### src/rtl/ts_pkg.sv
// Shared constants and state encoding for the s-curve threshold sweeper.
// Command codes are the scan block's CMD byte values.
package ts_pkg;

  localparam logic [7:0] CMD_ARM  = 8'h99;
  localparam logic [7:0] CMD_RUN  = 8'h19;
  localparam logic [7:0] CMD_IDLE = 8'h00;

  typedef enum logic [2:0] {
    IDLE,
    SETTLE,
    ARM,
    RUN,
    CAPTURE,
    EVAL,
    NEXT,
    FINISH
  } state_t;

endpackage

### src/rtl/ts_sweep_eval.sv
// Per-point s-curve evaluator: tracks the first threshold
// crossing of Target and the peak accumulator value.
module ts_sweep_eval #(
  parameter int DAC_W = 10,
  parameter int ACC_W = 12
) (
  input  logic             clk,
  input  logic             rst,
  input  logic             clr,
  input  logic             eval,
  input  logic             first,
  input  logic [ACC_W-1:0] acc_lat,
  input  logic [ACC_W-1:0] target,
  input  logic [DAC_W-1:0] dac,
  output logic             found,
  output logic [DAC_W-1:0] thr50,
  output logic [ACC_W-1:0] acc_at_thr,
  output logic [ACC_W-1:0] acc_max
);

  logic prev_cmp;
  logic cmp;

  assign cmp = (acc_lat >= target);

  // Result registers; the first point only seeds prev_cmp.
  always_ff @(posedge clk) begin
    if (rst || clr) begin
      prev_cmp   <= 1'b0;
      found      <= 1'b0;
      thr50      <= '0;
      acc_at_thr <= '0;
      acc_max    <= '0;
    end else if (eval) begin
      prev_cmp <= cmp;
      if (acc_lat > acc_max)
        acc_max <= acc_lat;
      if (!first && (cmp != prev_cmp) && !found) begin
        found      <= 1'b1;
        thr50      <= dac;
        acc_at_thr <= acc_lat;
      end
    end
  end

endmodule

### src/rtl/ts_scurve_sweep.sv
// Threshold sweep sequencer for the s-curve scan block.
// TS_SWEEP_TIMEOUT_EN adds a per-point ARM+RUN watchdog.
module ts_scurve_sweep #(
  parameter int DAC_W       = 10,
  parameter int ACC_W       = 12,
  parameter int SETTLE_CYC  = 16,
  parameter int ARM_CYC     = 4,
  parameter int TIMEOUT_CYC = 65535
) (
  input  logic             CLK,
  input  logic             RST,
  input  logic             Start,
  input  logic [DAC_W-1:0] DacStart,
  input  logic [DAC_W-1:0] DacStop,
  input  logic [DAC_W-1:0] DacStep,
  input  logic [ACC_W-1:0] Target,
  input  logic [ACC_W-1:0] Acc,
  input  logic             ScanBusy,
  output logic [7:0]       CMD,
  output logic [DAC_W-1:0] DAC,
  output logic             Busy,
  output logic             Done,
  output logic             Found,
  output logic [DAC_W-1:0] Thr50,
  output logic [ACC_W-1:0] AccAtThr,
  output logic [ACC_W-1:0] AccMax,
  output logic             Err
);

  import ts_pkg::*;

  state_t           state_q, state_d;
  logic [15:0]      cnt_q;
  logic [DAC_W-1:0] dac_q;
  logic [ACC_W-1:0] acc_lat_q;
  logic             sb_q;
  logic             err_q;
  logic             first_q;
  logic [DAC_W-1:0] step;
  logic [DAC_W:0]   nxt;
  logic             last_pt;
  logic             settle_end;
  logic             arm_end;
  logic             go;
  logic             err_set;
  logic             wd_hit;

  assign go         = (state_q == IDLE) && Start;
  assign step       = (DacStep == '0) ? DAC_W'(1) : DacStep;
  assign nxt        = {1'b0, dac_q} + {1'b0, step};
  assign last_pt    = nxt[DAC_W]
                   || (nxt[DAC_W-1:0] > DacStop)
                   || (DacStop < DacStart);
  assign settle_end = (cnt_q == 16'(SETTLE_CYC - 1));
  assign arm_end    = (cnt_q == 16'(ARM_CYC - 1));

`ifdef TS_SWEEP_TIMEOUT_EN
  logic [15:0] wdog_q;
  logic        in_scan;

  assign in_scan = (state_q == ARM) || (state_q == RUN);
  assign wd_hit  = in_scan && (wdog_q == 16'(TIMEOUT_CYC - 1));

  // Watchdog spans ARM and RUN of one point, cleared elsewhere.
  always_ff @(posedge CLK) begin
    if (RST || !in_scan)
      wdog_q <= '0;
    else
      wdog_q <= wdog_q + 16'd1;
  end
`else
  assign wd_hit = 1'b0;
`endif

  // State register.
  always_ff @(posedge CLK) begin
    if (RST)
      state_q <= IDLE;
    else
      state_q <= state_d;
  end

  // Next-state logic and state-decoded outputs.
  always_comb begin
    state_d = state_q;
    err_set = 1'b0;
    CMD     = CMD_RUN;
    Busy    = 1'b1;
    Done    = 1'b0;
    unique case (state_q)
      IDLE: begin
        CMD  = CMD_IDLE;
        Busy = 1'b0;
        if (Start)
          state_d = SETTLE;
      end
      SETTLE: begin
        if (settle_end)
          state_d = ARM;
      end
      ARM: begin
        CMD = CMD_ARM;
        if (wd_hit) begin
          err_set = 1'b1;
          state_d = FINISH;
        end else if (arm_end) begin
          if (sb_q) begin
            state_d = RUN;
          end else begin
            err_set = 1'b1;
            state_d = FINISH;
          end
        end
      end
      RUN: begin
        if (wd_hit) begin
          err_set = 1'b1;
          state_d = FINISH;
        end else if (!sb_q) begin
          state_d = CAPTURE;
        end
      end
      CAPTURE: state_d = EVAL;
      EVAL:    state_d = NEXT;
      NEXT:    state_d = last_pt ? FINISH : SETTLE;
      FINISH: begin
        CMD     = CMD_IDLE;
        Busy    = 1'b0;
        Done    = 1'b1;
        state_d = IDLE;
      end
      default: state_d = IDLE;
    endcase
  end

  // Datapath: phase counter, DAC code, Acc latch, sticky error.
  always_ff @(posedge CLK) begin
    if (RST) begin
      cnt_q     <= '0;
      dac_q     <= '0;
      acc_lat_q <= '0;
      sb_q      <= 1'b0;
      err_q     <= 1'b0;
      first_q   <= 1'b0;
    end else begin
      sb_q  <= ScanBusy;
      cnt_q <= (state_d != state_q) ? 16'd0 : cnt_q + 16'd1;
      if (go) begin
        dac_q   <= DacStart;
        err_q   <= 1'b0;
        first_q <= 1'b1;
      end
      if (err_set)
        err_q <= 1'b1;
      if (state_q == CAPTURE)
        acc_lat_q <= Acc;
      if (state_q == EVAL)
        first_q <= 1'b0;
      if ((state_q == NEXT) && !last_pt)
        dac_q <= nxt[DAC_W-1:0];
    end
  end

  assign DAC = dac_q;
  assign Err = err_q;

  ts_sweep_eval #(
    .DAC_W (DAC_W),
    .ACC_W (ACC_W)
  ) u_eval (
    .clk        (CLK),
    .rst        (RST),
    .clr        (go),
    .eval       (state_q == EVAL),
    .first      (first_q),
    .acc_lat    (acc_lat_q),
    .target     (Target),
    .dac        (dac_q),
    .found      (Found),
    .thr50      (Thr50),
    .acc_at_thr (AccAtThr),
    .acc_max    (AccMax)
  );

endmodule

### config.mk
export PLATFORM = asap7
export DESIGN_NAME = ts_scurve_sweep
export DESIGN_NICKNAME = d
export VERILOG_FILES = /design/src/rtl/ts_pkg.sv /design/src/rtl/ts_sweep_eval.sv /design/src/rtl/ts_scurve_sweep.sv
export SDC_FILE = /design/constraint.sdc
export NUM_CORES = 1
export LEC_CHECK = 0
export ABC_CLOCK_PERIOD_IN_PS = 790
export CORE_MARGIN = 0.5
export CORE_UTILIZATION = 60
export CORNER = WC
export DETAILED_ROUTE_END_ITERATION = 7
export DONT_BUFFER_PORTS = 1
export GPL_TIMING_DRIVEN = 0
export PLACE_DENSITY = 0.78
export SLEW_MARGIN = 10
export SYNTH_ARGS = -nofsm -noshare
export SYNTH_HDL_FRONTEND = slang
export SYNTH_SLANG_ARGS = --single-unit
### constraint.sdc
# times in ps, capacitances in fF
create_clock -name CLK -period 790 [get_ports CLK]
set_input_delay 39.5 -clock CLK [delete_from_list [all_inputs] [get_ports CLK]]
set_output_delay 39.5 -clock CLK [all_outputs]
set_load 0.5 [all_outputs]
# Word level (Yosys, flattened, before mapping)
# Index checks and enable logic that the tools add are counted.
# W data, S select, Z words.
totals:
  output_inout_bits: 56
  reg_bits: 80
op_classes:
  order_cmp: 4
  n_mux: 18
  eq_ne: 11
  addsub: 2
  n_reduce_logical: 19
op_table:
  columns: ["op", "count"]
  rows:
  - ["$mux W10", 3]
  - ["$pmux W3 S8", 1]
  - ["$mux W3", 6]
  - ["$add A16 B1 Y16 const B", 1]
  - ["$eq A16 B2 Y1 const B", 1]
  - ["$eq A16 B4 Y1 const B", 1]
  - ["$pmux W8 S2", 1]
  - ["$eq A3 B3 Y1 const B", 4]
  - ["$ge A12 B12 Y1", 1]
  - ["$gt A12 B12 Y1", 1]
  - ["$add A10 B10 Y11", 1]
  - ["$gt A10 B10 Y1", 1]
  - ["$logic_not A10 Y1", 1]
  - ["$lt A10 B10 Y1", 1]
  - ["$mux W1", 7]
  - ["$eq A3 B2 Y1 const B", 2]
  - ["$reduce_or A2 Y1", 3]
  - ["$logic_and A1 B1 Y1", 4]
  - ["$reduce_and A2 Y1", 2]
  - ["$reduce_bool A2 Y1", 2]
  - ["$eq A3 B1 Y1 const B", 1]
  - ["$logic_not A1 Y1", 3]
  - ["$logic_not A3 Y1", 1]
  - ["$logic_or A1 B1 Y1", 3]
  - ["2 further kinds", 2]

# Depth between registers and ports, before layout
# Gate-level depths: netlist of the first run.
depth:
  ltp_word: 10
  mapped_depth: 17

# By module
# From an unflattened synthesis of the first run, not the netlist that was laid out.
hier_totals:
  hier_cells: 710
  hier_area_um2: 85.905
modules_own_cells:
  columns: ["mod", "cells_per_inst", "area_per_inst_um2", "n_inst"]
  rows:
  - ["ts_scurve_sweep", 440, 52.444, 1]
  - ["ts_sweep_eval", 270, 33.461, 1]

# Least setup slack after synthesis of the first run
# No wires, ideal clock.
synth_timing:
  path_type: "input -> register"
  startpoint: "input DacStep[2]"
  endpoint: "register dac_q[4] (netlist: DAC[4])"
  t_arrival_ps: 734.0
  slack_ps: 26.1
  t_required_ps: 760.1
  cell_stages: 16
  path_buffers: 1
  setup_ps: 29.9
  cell_sequence: "BUFx6f > OR4x1 > OA31x2 > NOR2x1 > FAx1 > INVx1 > MAJx2 > AO21x1 > AO21x1 > XNOR2x2 > XNOR2x2 > OR4x1 > OA211x2 > OA211x2 > NAND2x2 > AO221x1"
synth_via:
  elab_chain_len: 9
  elab_cells_between_ends: 10
synth_rtl:
  columns: ["element", "line_no", "text"]
  rows:
  - ["start: declaration", "ts_scurve_sweep.sv:15", "input logic [DAC_W-1:0] DacStep,"]
  - ["$logic_not A10 Y1", "ts_scurve_sweep.sv:49", "assign step = (DacStep == '0) ? DAC_W'(1) : DacStep;"]
  - ["$mux W10 (*)", "ts_scurve_sweep.sv:49", null]
  - ["$add A10 B10 Y11 (*)", "ts_scurve_sweep.sv:50", "assign nxt = {1'b0, dac_q} + {1'b0, step};"]
  - ["$gt A10 B10 Y1", "ts_scurve_sweep.sv:52", "|| (nxt[DAC_W-1:0] > DacStop)"]
  - ["$logic_or A1 B1 Y1", "ts_scurve_sweep.sv:52", null]
  - ["$logic_or A1 B1 Y1", "ts_scurve_sweep.sv:53", "|| (DacStop < DacStart);"]
  - ["$logic_not A1 Y1", "ts_scurve_sweep.sv:159", "if ((state_q == NEXT) && !last_pt)"]
  - ["$logic_and A1 B1 Y1", "ts_scurve_sweep.sv:159", null]
  - ["$mux W10 or $reduce_bool A2 Y1 (tied branches)", null, null]
  - ["end signal: assignment", "ts_scurve_sweep.sv:149", "dac_q <= DacStart;"]
  - ["end signal: assignment", "ts_scurve_sweep.sv:160", "dac_q <= nxt[DAC_W-1:0];"]
  - ["end: declaration", "ts_scurve_sweep.sv:34", "logic [DAC_W-1:0] dac_q;"]
# Every way passes the cells marked *; elsewhere a longest branch is shown, timed or not.
# A chain may end at the register's enable or synchronous reset.

# Worst setup path in the final report of the first run
layout_timing:
  startpoint: "register dac_q[4] (netlist: DAC[4])"
  endpoint: "register dac_q[0] (netlist: DAC[0])"
layout_via:
  elab_chain_len: 7
  elab_cells_between_ends: 8
layout_rtl:
  columns: ["element", "line_no"]
  rows:
  - ["$add A10 B10 Y11 (*)", "ts_scurve_sweep.sv:50"]
  - ["$gt A10 B10 Y1", "ts_scurve_sweep.sv:52"]
  - ["$logic_or A1 B1 Y1 (*)", "ts_scurve_sweep.sv:52"]
  - ["$logic_or A1 B1 Y1 (*)", "ts_scurve_sweep.sv:53"]
  - ["$logic_not A1 Y1 (*)", "ts_scurve_sweep.sv:159"]
  - ["$logic_and A1 B1 Y1 (*)", "ts_scurve_sweep.sv:159"]
  - ["$mux W10 or $reduce_bool A2 Y1 (tied branches)", null]
# Marked as above.

==> results of run 1 <==
logic make-up (layout without fill, tap and decap cells):
logic type | count (synthesis) | in the layout
adder cells (fa/ha/maj) | 18 | 18
AND/OR/NAND/NOR | 200 | 200
other | 1 | 4
XOR/XNOR | 37 | 37
flip-flops | 80 | 80
AO/OA/AOI/OAI | 154 | 154
buffers and inverters | 178 | 234
per-stage QoR:
step / cells / TNS (ps)
after floorplan: 671 / 0
after global placement: 755 / -104
after detailed placement: 755 / -138
after CTS: 797 / 0
after global routing: 811 / 0
final: 811 / 0
path summary, 6_finish.rpt:
check	depth (start not counted)	end	slack, ps	from
max	12	DAC[0]	11	DAC[4]
min	4	DAC[9]	8	DacStart[9]
max reg2reg	12	DAC[0]	11	DAC[4]
min reg2reg	1	first_q	87	first_q
final cells by class:
| class | count | area share |
|---|---|---|
| tie cells | 4 | 0.00200 |
| inverters | 93 | 0.0465 |
| flip-flops and latches | 80 | 0.266 |
| well taps | 84 | 0.0280 |
| plain buffers | 85 | 0.0729 |
| repair buffers | 40 | 0.0335 |
| clock buffers | 12 | 0.0135 |
| clock inverters | 4 | 0.00400 |
| multi-input cells | 409 | 0.533 |
cells in the final DEF (no fill, tap or decap), types with 2 or more instances in the layout:
cell,n
AND2x2,24
AND3x1,28
AND4x1,8
AND5x1,5
AO211x2,4
AO21x1,10
AO221x1,9
AO22x1,12
AOI211x1,11
AOI21x1,3
AOI221x1,5
AOI22x1,4
BUFx2,123
BUFx4,9
BUFx4f,2
BUFx6f,2
DFFHQNx1,80
INVx1,93
INVx3,2
INVx5,2
MAJx2,17
NAND2x1,74
NOR2x1,16
OA211x2,65
OA21x2,15
OA222x2,2
OA22x2,3
OA31x2,4
OAI21x1,5
OR2x2,14
OR3x1,22
OR4x1,5
OR5x1,2
TIELOx1,4
XNOR2x2,24
XOR2x2,12
sequential cells by signal (all words and copies together) (netlist names):
signal	cells
u_eval.acc_at_thr	12
first_q	1
Err	1
sb_q	1
u_eval.prev_cmp	1
DAC	10
u_eval.acc_max	12
u_eval.thr50	10
u_eval.found	1
cnt_q	16
state_q	3
acc_lat_q	12
critical path, cell delays in order, from the launching register on:
cell and delay (ps):
DFFHQNx1 108, XOR2x2 63, OR4x1 68, OR5x1 94, OA211x2 68, XNOR2x1 48, OA22x2 47, OA31x2 40
OA211x2 56, OA211x2 65, BUFx6f 41, AOI211x1 23, OA21x2 36
synthesized netlist by cell type:
master / number
AND2x2: 24
AND3x1: 28
AND4x1: 8
AND5x1: 5
AO211x2: 4
AO21x1: 10
AO221x1: 9
AO22x1: 12
AO31x2: 1
AO32x1: 1
AOI211x1: 11
AOI21x1: 3
AOI221x1: 5
AOI22x1: 4
BUFx2: 83
BUFx6f: 2
DFFHQNx1: 80
FAx1: 1
INVx1: 93
MAJx2: 17
NAND2x1: 74
NAND2x2: 1
NAND3x1: 1
NOR2x1: 16
OA211x2: 65
OA21x2: 15
OA222x2: 2
OA22x2: 3
OA31x2: 4
OAI21x1: 5
OR2x2: 14
OR3x1: 22
OR4x1: 5
OR5x1: 2
TIELOx1: 1
XNOR2x1: 1
XNOR2x2: 24
XOR2x2: 12
power by group:
part / leakage (nW) / internal (W) / total, W / switching [W]
Sequential: 204 / 0.0000957 / 0.0000977 / 0.00000174
Clock: 24.3 / 0.0000219 / 0.0000550 / 0.0000331
Combinational: 923 / 0.0000264 / 0.0000512 / 0.0000239
metal layers:
metal / routed length, µm / part of all wire / vias to the layer above
M1: - / - / 2337
M2: 595 / 0.37 / 3159
M3: 776 / 0.49 / 369
M4: 159 / 0.10 / 78
M5: 62 / 0.039 / 2
M6: 2 / 0.0013 / 0
M7: 0 / 0 / -
timing repair:
item / in CTS / in global routing
setup buffers: 4 / 14
setup endpoints to repair: 11 / 22
pin swaps: 1 / 1
hold endpoints to repair: 20 / 0
hold buffers: 22 / 0
gates resized for setup: 0 / 2
gates cloned: 0 / 0
==> reports/qor.csv, run 1 <==
metric;value;unit
Hold Slack;7.51;ps
layout cell share with drive strength beyond 1;0.450;
Crit. End Element;register;
area of the multi-input gates;46.7;µm²
Final setup viols;0;
floorplan row count;42;
Worst Tran Pin Value;126;ps
Synth area leader;DFFHQNx1;
chip height;12.6;µm
Initial DRC Count;120;
n_diodes;0;
CTS H-tree depth;3;
Worst VDD drop;931;µV
number of fill cells;681;
first-pass GRT wire length;2.53;mm
grt M4 use;0.0363;
post-synthesis simple-gate area fraction;0.224;
pre-CTS setup slack;-21.6;ps
I/O pins;114;
Worst Path Required;864;ps
vias in the first global route;5386;
Synth top area share;0.290;
warnings from Yosys;1;
total CTS buffers;9;
CTS tree;done;
M3 GRT Util;0.246;
Distinct cells, synth;38;
Leak;1150;nW
HPWL after detailed placement;1.24;mm
Worst Setup Path Type;register to register;
vias per inst;7.33;
GP Congestion;0.548;
M2 Usage GRT;0.272;
largest net degree at the start of global routing;14;
Routed WL;1.60;mm
Final Cell Area;87.6;µm²
final antenna-violating net count;0;
Startpoint Class;register;
DRT Pass-1 Iters;4;
clock slew at reported path FFs;38;ps
final core occ;0.671;
Routed WL per cell;1.97;µm
CTS max path bufs;2;
PD cells;2330;mW/mm²
Initial Util;0.617;
PortBufs;0;
Layout Nets;781;
post-synthesis register bit count;80;
outcome;complete, no violations;
Skew-Pair Late Insertion Delay;93;ps
f_max;1.28;GHz
total core area;130;µm²
minimum clock period;779;ps
residual DRC count;0;
area grow syn2layout;8.81;%
worst setup margin;11.1;ps
CTS root buf;BUFx4;
FF+latch area;23.3;µm²
synthesized-area fraction occupied by adder cells;0.0303;
Max-slew headroom;0.606;
CTS sink count;80;
main combinational cell family by area after synthesis;compound AO/OA/AOI/OAI gates;
Seq/Total Area, Yosys;0.290;
total number of vias;5945;
Synth area leaders;DFFHQNx1 (29%), OA211x2 (9.4%), NAND2x1 (8.0%);
die width;12.6;µm
area post-placement;83.0;µm²
RSZ-0062 raised after global routing;no;
xor/xnor share of the synthesized area;0.0739;
GRT Overall Usage;0.121;
post-route clock period utilization;0.986;
Synth Instances;668;
DIE AREA;158;µm²
Mapped Area;80.5;µm²
Max Cap Viol;0;
worst-path fanout max;10;
crit path DAT;853;ps
GR peak layer;M2;
mean area per synthesized cell;0.120;µm²
HP Class;input pin to register;
skew final;6.61;ps
Total Power;0.000204;W
post-synthesis compound-gate area fraction;0.252;
max-slew violations;0;
GRT overflow;0;
final hold vios;0;
Power figures use the tool's default switching activity.
==> inputs of run 2 (changes only) <==
--- a/config.mk
+++ b/config.mk
@@ -16,4 +16,6 @@
 export SLEW_MARGIN = 10
 export SYNTH_ARGS = -nofsm -noshare
 export SYNTH_HDL_FRONTEND = slang
+export SYNTH_HIERARCHICAL = 1
+export SYNTH_MINIMUM_KEEP_SIZE = 0
 export SYNTH_SLANG_ARGS = --single-unit
==> reports/qor.csv, run 2 <==
metric;value;unit
Worst VDD drop;873;µV
switching power total;0.0000612;W
warnings from Yosys;33;
Flop pwr share;0.430;
CTS tree;done;
commonest cells after routing, fill and taps aside;INVx1 (101), BUFx2 (83), DFFHQNx1 (80), OA211x2 (67), NAND2x1 (56);
CTS sink count;80;
GRT overflow;0;
chip height;13.0;µm
CTS H-tree depth;3;
Synth area leader;DFFHQNx1;
GRT Overall Usage;0.123;
Initial DRC Count;185;
Synth Instances;710;
clock slew at reported path FFs;41;ps
Final setup viols;0;
wl on M2;662;µm
Skew-Pair Late Insertion Delay;95;ps
Distinct cells, synth;52;
pre-CTS setup slack;-66.5;ps
Worst Tran Pin Value;161;ps
Initial Util;0.609;
WL M3;754;µm
hold path cells;4;
Int Pwr;0.000163;W
Crit. End Element;register;
floorplan row count;44;
total core area;141;µm²
total number of vias;6217;
worst-path fanout max;5;
outcome;complete, no violations;
layout cell share with drive strength beyond 1;0.443;
Async S/R FF share, synth;0;
area post-placement;88.9;µm²
CTS max path bufs;2;
first-pass GRT wire length;2.62;mm
Max-slew headroom;0.497;
Synth Flop Type;DFFHQNx1;
PD cells;2410;mW/mm²
Routed WL;1.66;mm
most common library cells after synthesis;INVx1 (102), DFFHQNx1 (80), OA211x2 (67), NAND2x1 (56), BUFx2 (52);
DIE AREA;168;µm²
I/O pins;114;
R2R setup slack;10;ps
most frequent cell after synthesis;INVx1;
CTS root buf;BUFx4;
Mapped Area;85.9;µm²
f_max;1.28;GHz
Clock Power Share;0.337;
RSZ-0062 raised after global routing;yes;
largest net degree at the start of global routing;15;
post-route clock period utilization;0.988;
Seq/Total Area, Yosys;0.272;
final antenna-violating net count;0;
Critical R2R Capture;DAC[7];
PortBufs;0;
post-synthesis register bit count;80;
residual DRC count;0;
RR Startpoint;DAC[0];
DRT Pass-1 Iters;4;
most common cell after layout, fill and taps aside;INVx1;
HPWL after detailed placement;1.30;mm
Max Cap Viol;0;
Worst Setup Path Type;register to register;
R2R depth;16;
mean area per synthesized cell;0.121;µm²
combinational share of power;0.233;
Leak;1390;nW
Reg with most FFs;cnt_q;
Synth top area share;0.272;
worst setup margin;9.62;ps
Worst Path Required;873;ps
total CTS buffers;9;
Synth area leaders;DFFHQNx1 (27%), OA211x2 (9.1%), NAND2x1 (5.7%);
area grow syn2layout;9.27;%
max-slew violations;0;
skew final;8.03;ps
max FFs per register;16;
GP Congestion;0.549;
Total Power;0.000226;W
Startpoint Class;register;
Final Cell Area;93.9;µm²
HP Class;input pin to register;
Worst Setup SP;DAC[0];
n_diodes;0;
minimum clock period;780;ps
die width;13.0;µm
vias per inst;7.31;
Critical path destination;DAC[7];
Routed WL per cell;1.95;µm
vias in the first global route;5668;
WL M4;178;µm
crit path DAT;864;ps
Sw Ratio;0.271;
Layout Nets;817;
final hold vios;0;
run 2: kinds of logic after synthesis:
kind of cell    after synthesis  synth area share
buf+inv                     201             0.164
simple gates                197             0.209
compound gates              172             0.250
flops                        80             0.272
xor+xnor                     42            0.0788
fa+ha+maj                    17            0.0268
other cells                   1          0.000509
run 2: through the flow:
stage / cells / hold slack, ps / utilization / TNS, ps
finish: 851 / 4.43 / 0.665 / 0
global route: 851 / -0.0648 / 0.665 / -38.0
CTS: 842 / 1.82 / 0.660 / 0
detailed placement: 801 / 50.8 / 0.630 / -503
global placement: 801 / 50.5 / 0.630 / -447
floorplan: 713 / 49.1 / - / -48.6
run 2: critical path, stage by stage, from the launching register on:
cell      delay (ps)
DFFHQNx1          86
BUFx6f            33
NOR2x2            18
FAx1              36
INVx1             27
MAJx2             46
AO21x2            44
OA211x2           58
OR4x1             74
XOR2x2            56
OA211x2           43
AND4x1            51
OA31x2            53
BUFx6f            36
AO221x1           37
OA211x2           43
BUFx6f            24
run 2: layout make-up:
type / count / area (µm²)
Tap cell: 88 / 2.57
Clock inverter: 3 / 0.321
Inverter: 107 / 4.86
Multi-Input combinational cell: 429 / 48.6
Clock buffer: 13 / 1.98
Timing Repair Buffer: 33 / 2.41
Sequential cell: 80 / 23.3
Buffer: 94 / 9.62
Fill cell: 757 / 47.3
Tie cell: 4 / 0.175
run 2: power groups by stage:
stage	sequential, W	clock, W	combinational (W)
6_report	0.0000971	0.0000761	0.0000527
4_1_cts	0.0000970	0.0000769	0.0000506
3_5_place_dp	0.000101	0	0.0000483
2_1_floorplan	0.000101	0	0.0000436
5_1_grt	0.0000970	0.0000797	0.0000550
3_3_place_gp	0.000101	0	0.0000477
run 2: worst min-delay path by stage:
| stage | start | endpoint | slack (ps) |
|---|---|---|---|
| final | DacStart[9] | DAC[9] | 4 |
| after CTS | DacStart[9] | DAC[9] | 2 |
| after global placement | ScanBusy | sb_q | 51 |
| after detailed placement | ScanBusy | sb_q | 51 |
| after floorplan | ScanBusy | sb_q | 49 |
| after global routing | DacStart[0] | DAC[0] | -0.06 |
run 2: layer usage:
metal,global-route usage,vias up,part of all wire
M1,-,2462,-
M2,0.295,3284,0.40
M3,0.231,397,0.45
M4,0.0359,74,0.11
M5,0.0362,0,0.039
M6,0,0,0
M7,0,-,0
run 2: timing repair:
item	4_1_cts	5_1_grt
pin swaps	2	2
hold buffers	20	0
setup endpoints to repair	10	9
endpoints found under the hold margin	22	0
setup buffers	4	8
gates cloned	1	1
resized for setup	2	1
==> inputs of run 3 (changes only) <==
--- a/config.mk
+++ b/config.mk
@@ -6,13 +6,16 @@
 export NUM_CORES = 1
 export LEC_CHECK = 0
 export ABC_CLOCK_PERIOD_IN_PS = 790
+export CELL_PAD_IN_SITES_DETAIL_PLACEMENT = 0
+export CELL_PAD_IN_SITES_GLOBAL_PLACEMENT = 2
 export CORE_MARGIN = 0.5
-export CORE_UTILIZATION = 60
+export CORE_UTILIZATION = 41
 export CORNER = WC
+export CTS_BUF_LIST = BUFx2_ASAP7_75t_R
 export DETAILED_ROUTE_END_ITERATION = 7
 export DONT_BUFFER_PORTS = 1
 export GPL_TIMING_DRIVEN = 0
-export PLACE_DENSITY = 0.78
+export PLACE_DENSITY_LB_ADDON = 0.1
 export SLEW_MARGIN = 10
 export SYNTH_ARGS = -nofsm -noshare
 export SYNTH_HDL_FRONTEND = slang
==> reports/qor.csv, run 3 (synthesis gave the netlist of run 2 again) <==
metric;value;unit
vias per inst;7.02;
commonest cells after routing, fill and taps aside;BUFx2 (115), INVx1 (101), DFFHQNx1 (80), OA211x2 (67), NAND2x1 (56);
final antenna-violating net count;0;
clock slew at reported path FFs;71;ps
max-slew violations;0;
DIE AREA;239;µm²
Largest delay share family, worst path;compound AO/OA/AOI/OAI gates;
residual DRC count;0;
skew final;13.6;ps
violated checks;negative setup slack;
GRT overflow;0;
minimum clock period;791;ps
PortBufs;0;
worst-path fanout max;8;
largest net degree at the start of global routing;15;
HPWL after detailed placement;1.44;mm
Worst Tran Pin Value;176;ps
worst setup margin;-0.948;ps
Final setup viols;2;
CTS max path bufs;2;
most common cell after layout, fill and taps aside;BUFx2;
Hold Slack;10.4;ps
layout cell share with drive strength beyond 1;0.459;
CP max-delay cell;DFFHQNx1;
Max Cap Viol;0;
area grow syn2layout;10.5;%
vias in the first global route;5862;
chip height;15.5;µm
final core occ;0.460;
I/O pins;114;
RSZ-0062 raised after global routing;yes;
Layout Nets;839;
Max-slew headroom;0.450;
Routed WL per cell;2.09;µm
CTS root buf;BUFx2;
crit path DAT;884;ps
f_max;1.26;GHz
floorplan row count;53;
GP Congestion;0.563;
max incr delay on CP;108;ps
Startpoint Class;register;
area post-placement;89.5;µm²
number of fill cells;1109;
max FFs per register;16;
CTS sink count;80;
final hold vios;0;
Routed WL;1.86;mm
final cell count without fillers;891;
Initial Util;0.416;
die width;15.5;µm
Worst VDD drop;807;µV
R2R setup slack;-0.9;ps
Worst Path Required;883;ps
post-route clock period utilization;1.00;
outcome;complete, but fails checks;
Crit. End Element;register;
Leak;1400;nW
CP Cell Sequence;INVx2 -> FAx1 -> INVx1 -> MAJx2 -> AO21x2 -> OA211x2 -> OR4x1 -> OR2x2 -> MAJx2 -> OA211x2 -> OA31x2 -> BUFx6f -> NAND2x2 -> BUFx3 -> AO221x1;
Total Power;0.000199;W
GRT Overall Usage;0.0940;
total number of vias;6256;
first-pass GRT wire length;2.89;mm
total core area;206;µm²
n_diodes;0;
Worst Setup Path Type;register to register;
Initial DRC Count;186;
PD cells;2100;mW/mm²
CTS H-tree depth;3;
Reg with most FFs;cnt_q;
HP Class;input pin to register;
CTS tree;done;
Cells after DPL;819;
Final Cell Area;94.9;µm²
Skew-Pair Late Insertion Delay;106;ps
crit path buf inv count;4;
DRT Pass-1 Iters;4;
total CTS buffers;9;
==> run 3: worst paths after layout <==
| path | start | cells after the start | endpoint |
|---|---|---|---|
| min reg2reg | first_q | 1 | first_q |
| max | DAC[1] | 15 | DAC[6] |
| max reg2reg | DAC[1] | 15 | DAC[6] |
| min | DacStart[9] | 5 | DAC[9] |
==> run 3: area by class of cell <==
class / instances / area, µm² / area share
Buffer: 90 / 9.21 / 0.0971
Clock buffer: 9 / 0.656 / 0.00691
Clock inverter: 7 / 0.583 / 0.00615
Inverter: 107 / 4.86 / 0.0512
Multi-Input combinational cell: 428 / 48.5 / 0.511
Sequential cell: 80 / 23.3 / 0.246
Tap cell: 106 / 3.09 / 0.0326
Tie cell: 4 / 0.175 / 0.00184
Timing Repair Buffer: 60 / 4.53 / 0.0478
==> run 3: timing repair <==
action	4_1_cts	5_1_grt
setup buffers	7	5
hold buffers	43	7
cloned	0	0
hold endpoints to repair	23	7
resized for setup	2	3
pin swaps	5	20
endpoints found under the setup margin	11	9
==> run 3: worst reg2reg max path, stage by stage, from the launching register on <==
cell and delay (ps):
DFFHQNx1 108, INVx2 37, FAx1 41, INVx1 29
MAJx2 52, AO21x2 43, OA211x2 54, OR4x1 80
OR2x2 52, MAJx2 40, OA211x2 57, OA31x2 45
BUFx6f 34, NAND2x2 33, BUFx3 37, AO221x1 38
==> run 3: power by group <==
group | switching, W | total, W | internal, W
registers | 0.00000146 | 0.0000971 | 0.0000955
clock network | 0.0000360 | 0.0000487 | 0.0000127
logic | 0.0000248 | 0.0000535 | 0.0000275
total | 0.0000623 | 0.000199 | 0.000136
==> run 3: metrics by stage <==
step	setup slack [ps]	TNS [ps]
floorplan	-13.1	-48.6
global placement	-73.1	-579
global route	-20.9	-133
CTS	2.88	0
finish	-0.948	-1.79
detailed placement	-71.5	-556
==> run 3: per-layer routing <==
metal | vias to the layer above | GRT usage | wire length [µm]
M7 | - | 0 | 0
M6 | 0 | 0 | 0
M5 | 0 | 0.0268 | 70
M4 | 76 | 0.0334 | 158
M3 | 333 | 0.168 | 799
M2 | 3342 | 0.234 | 831
M1 | 2505 | - | -
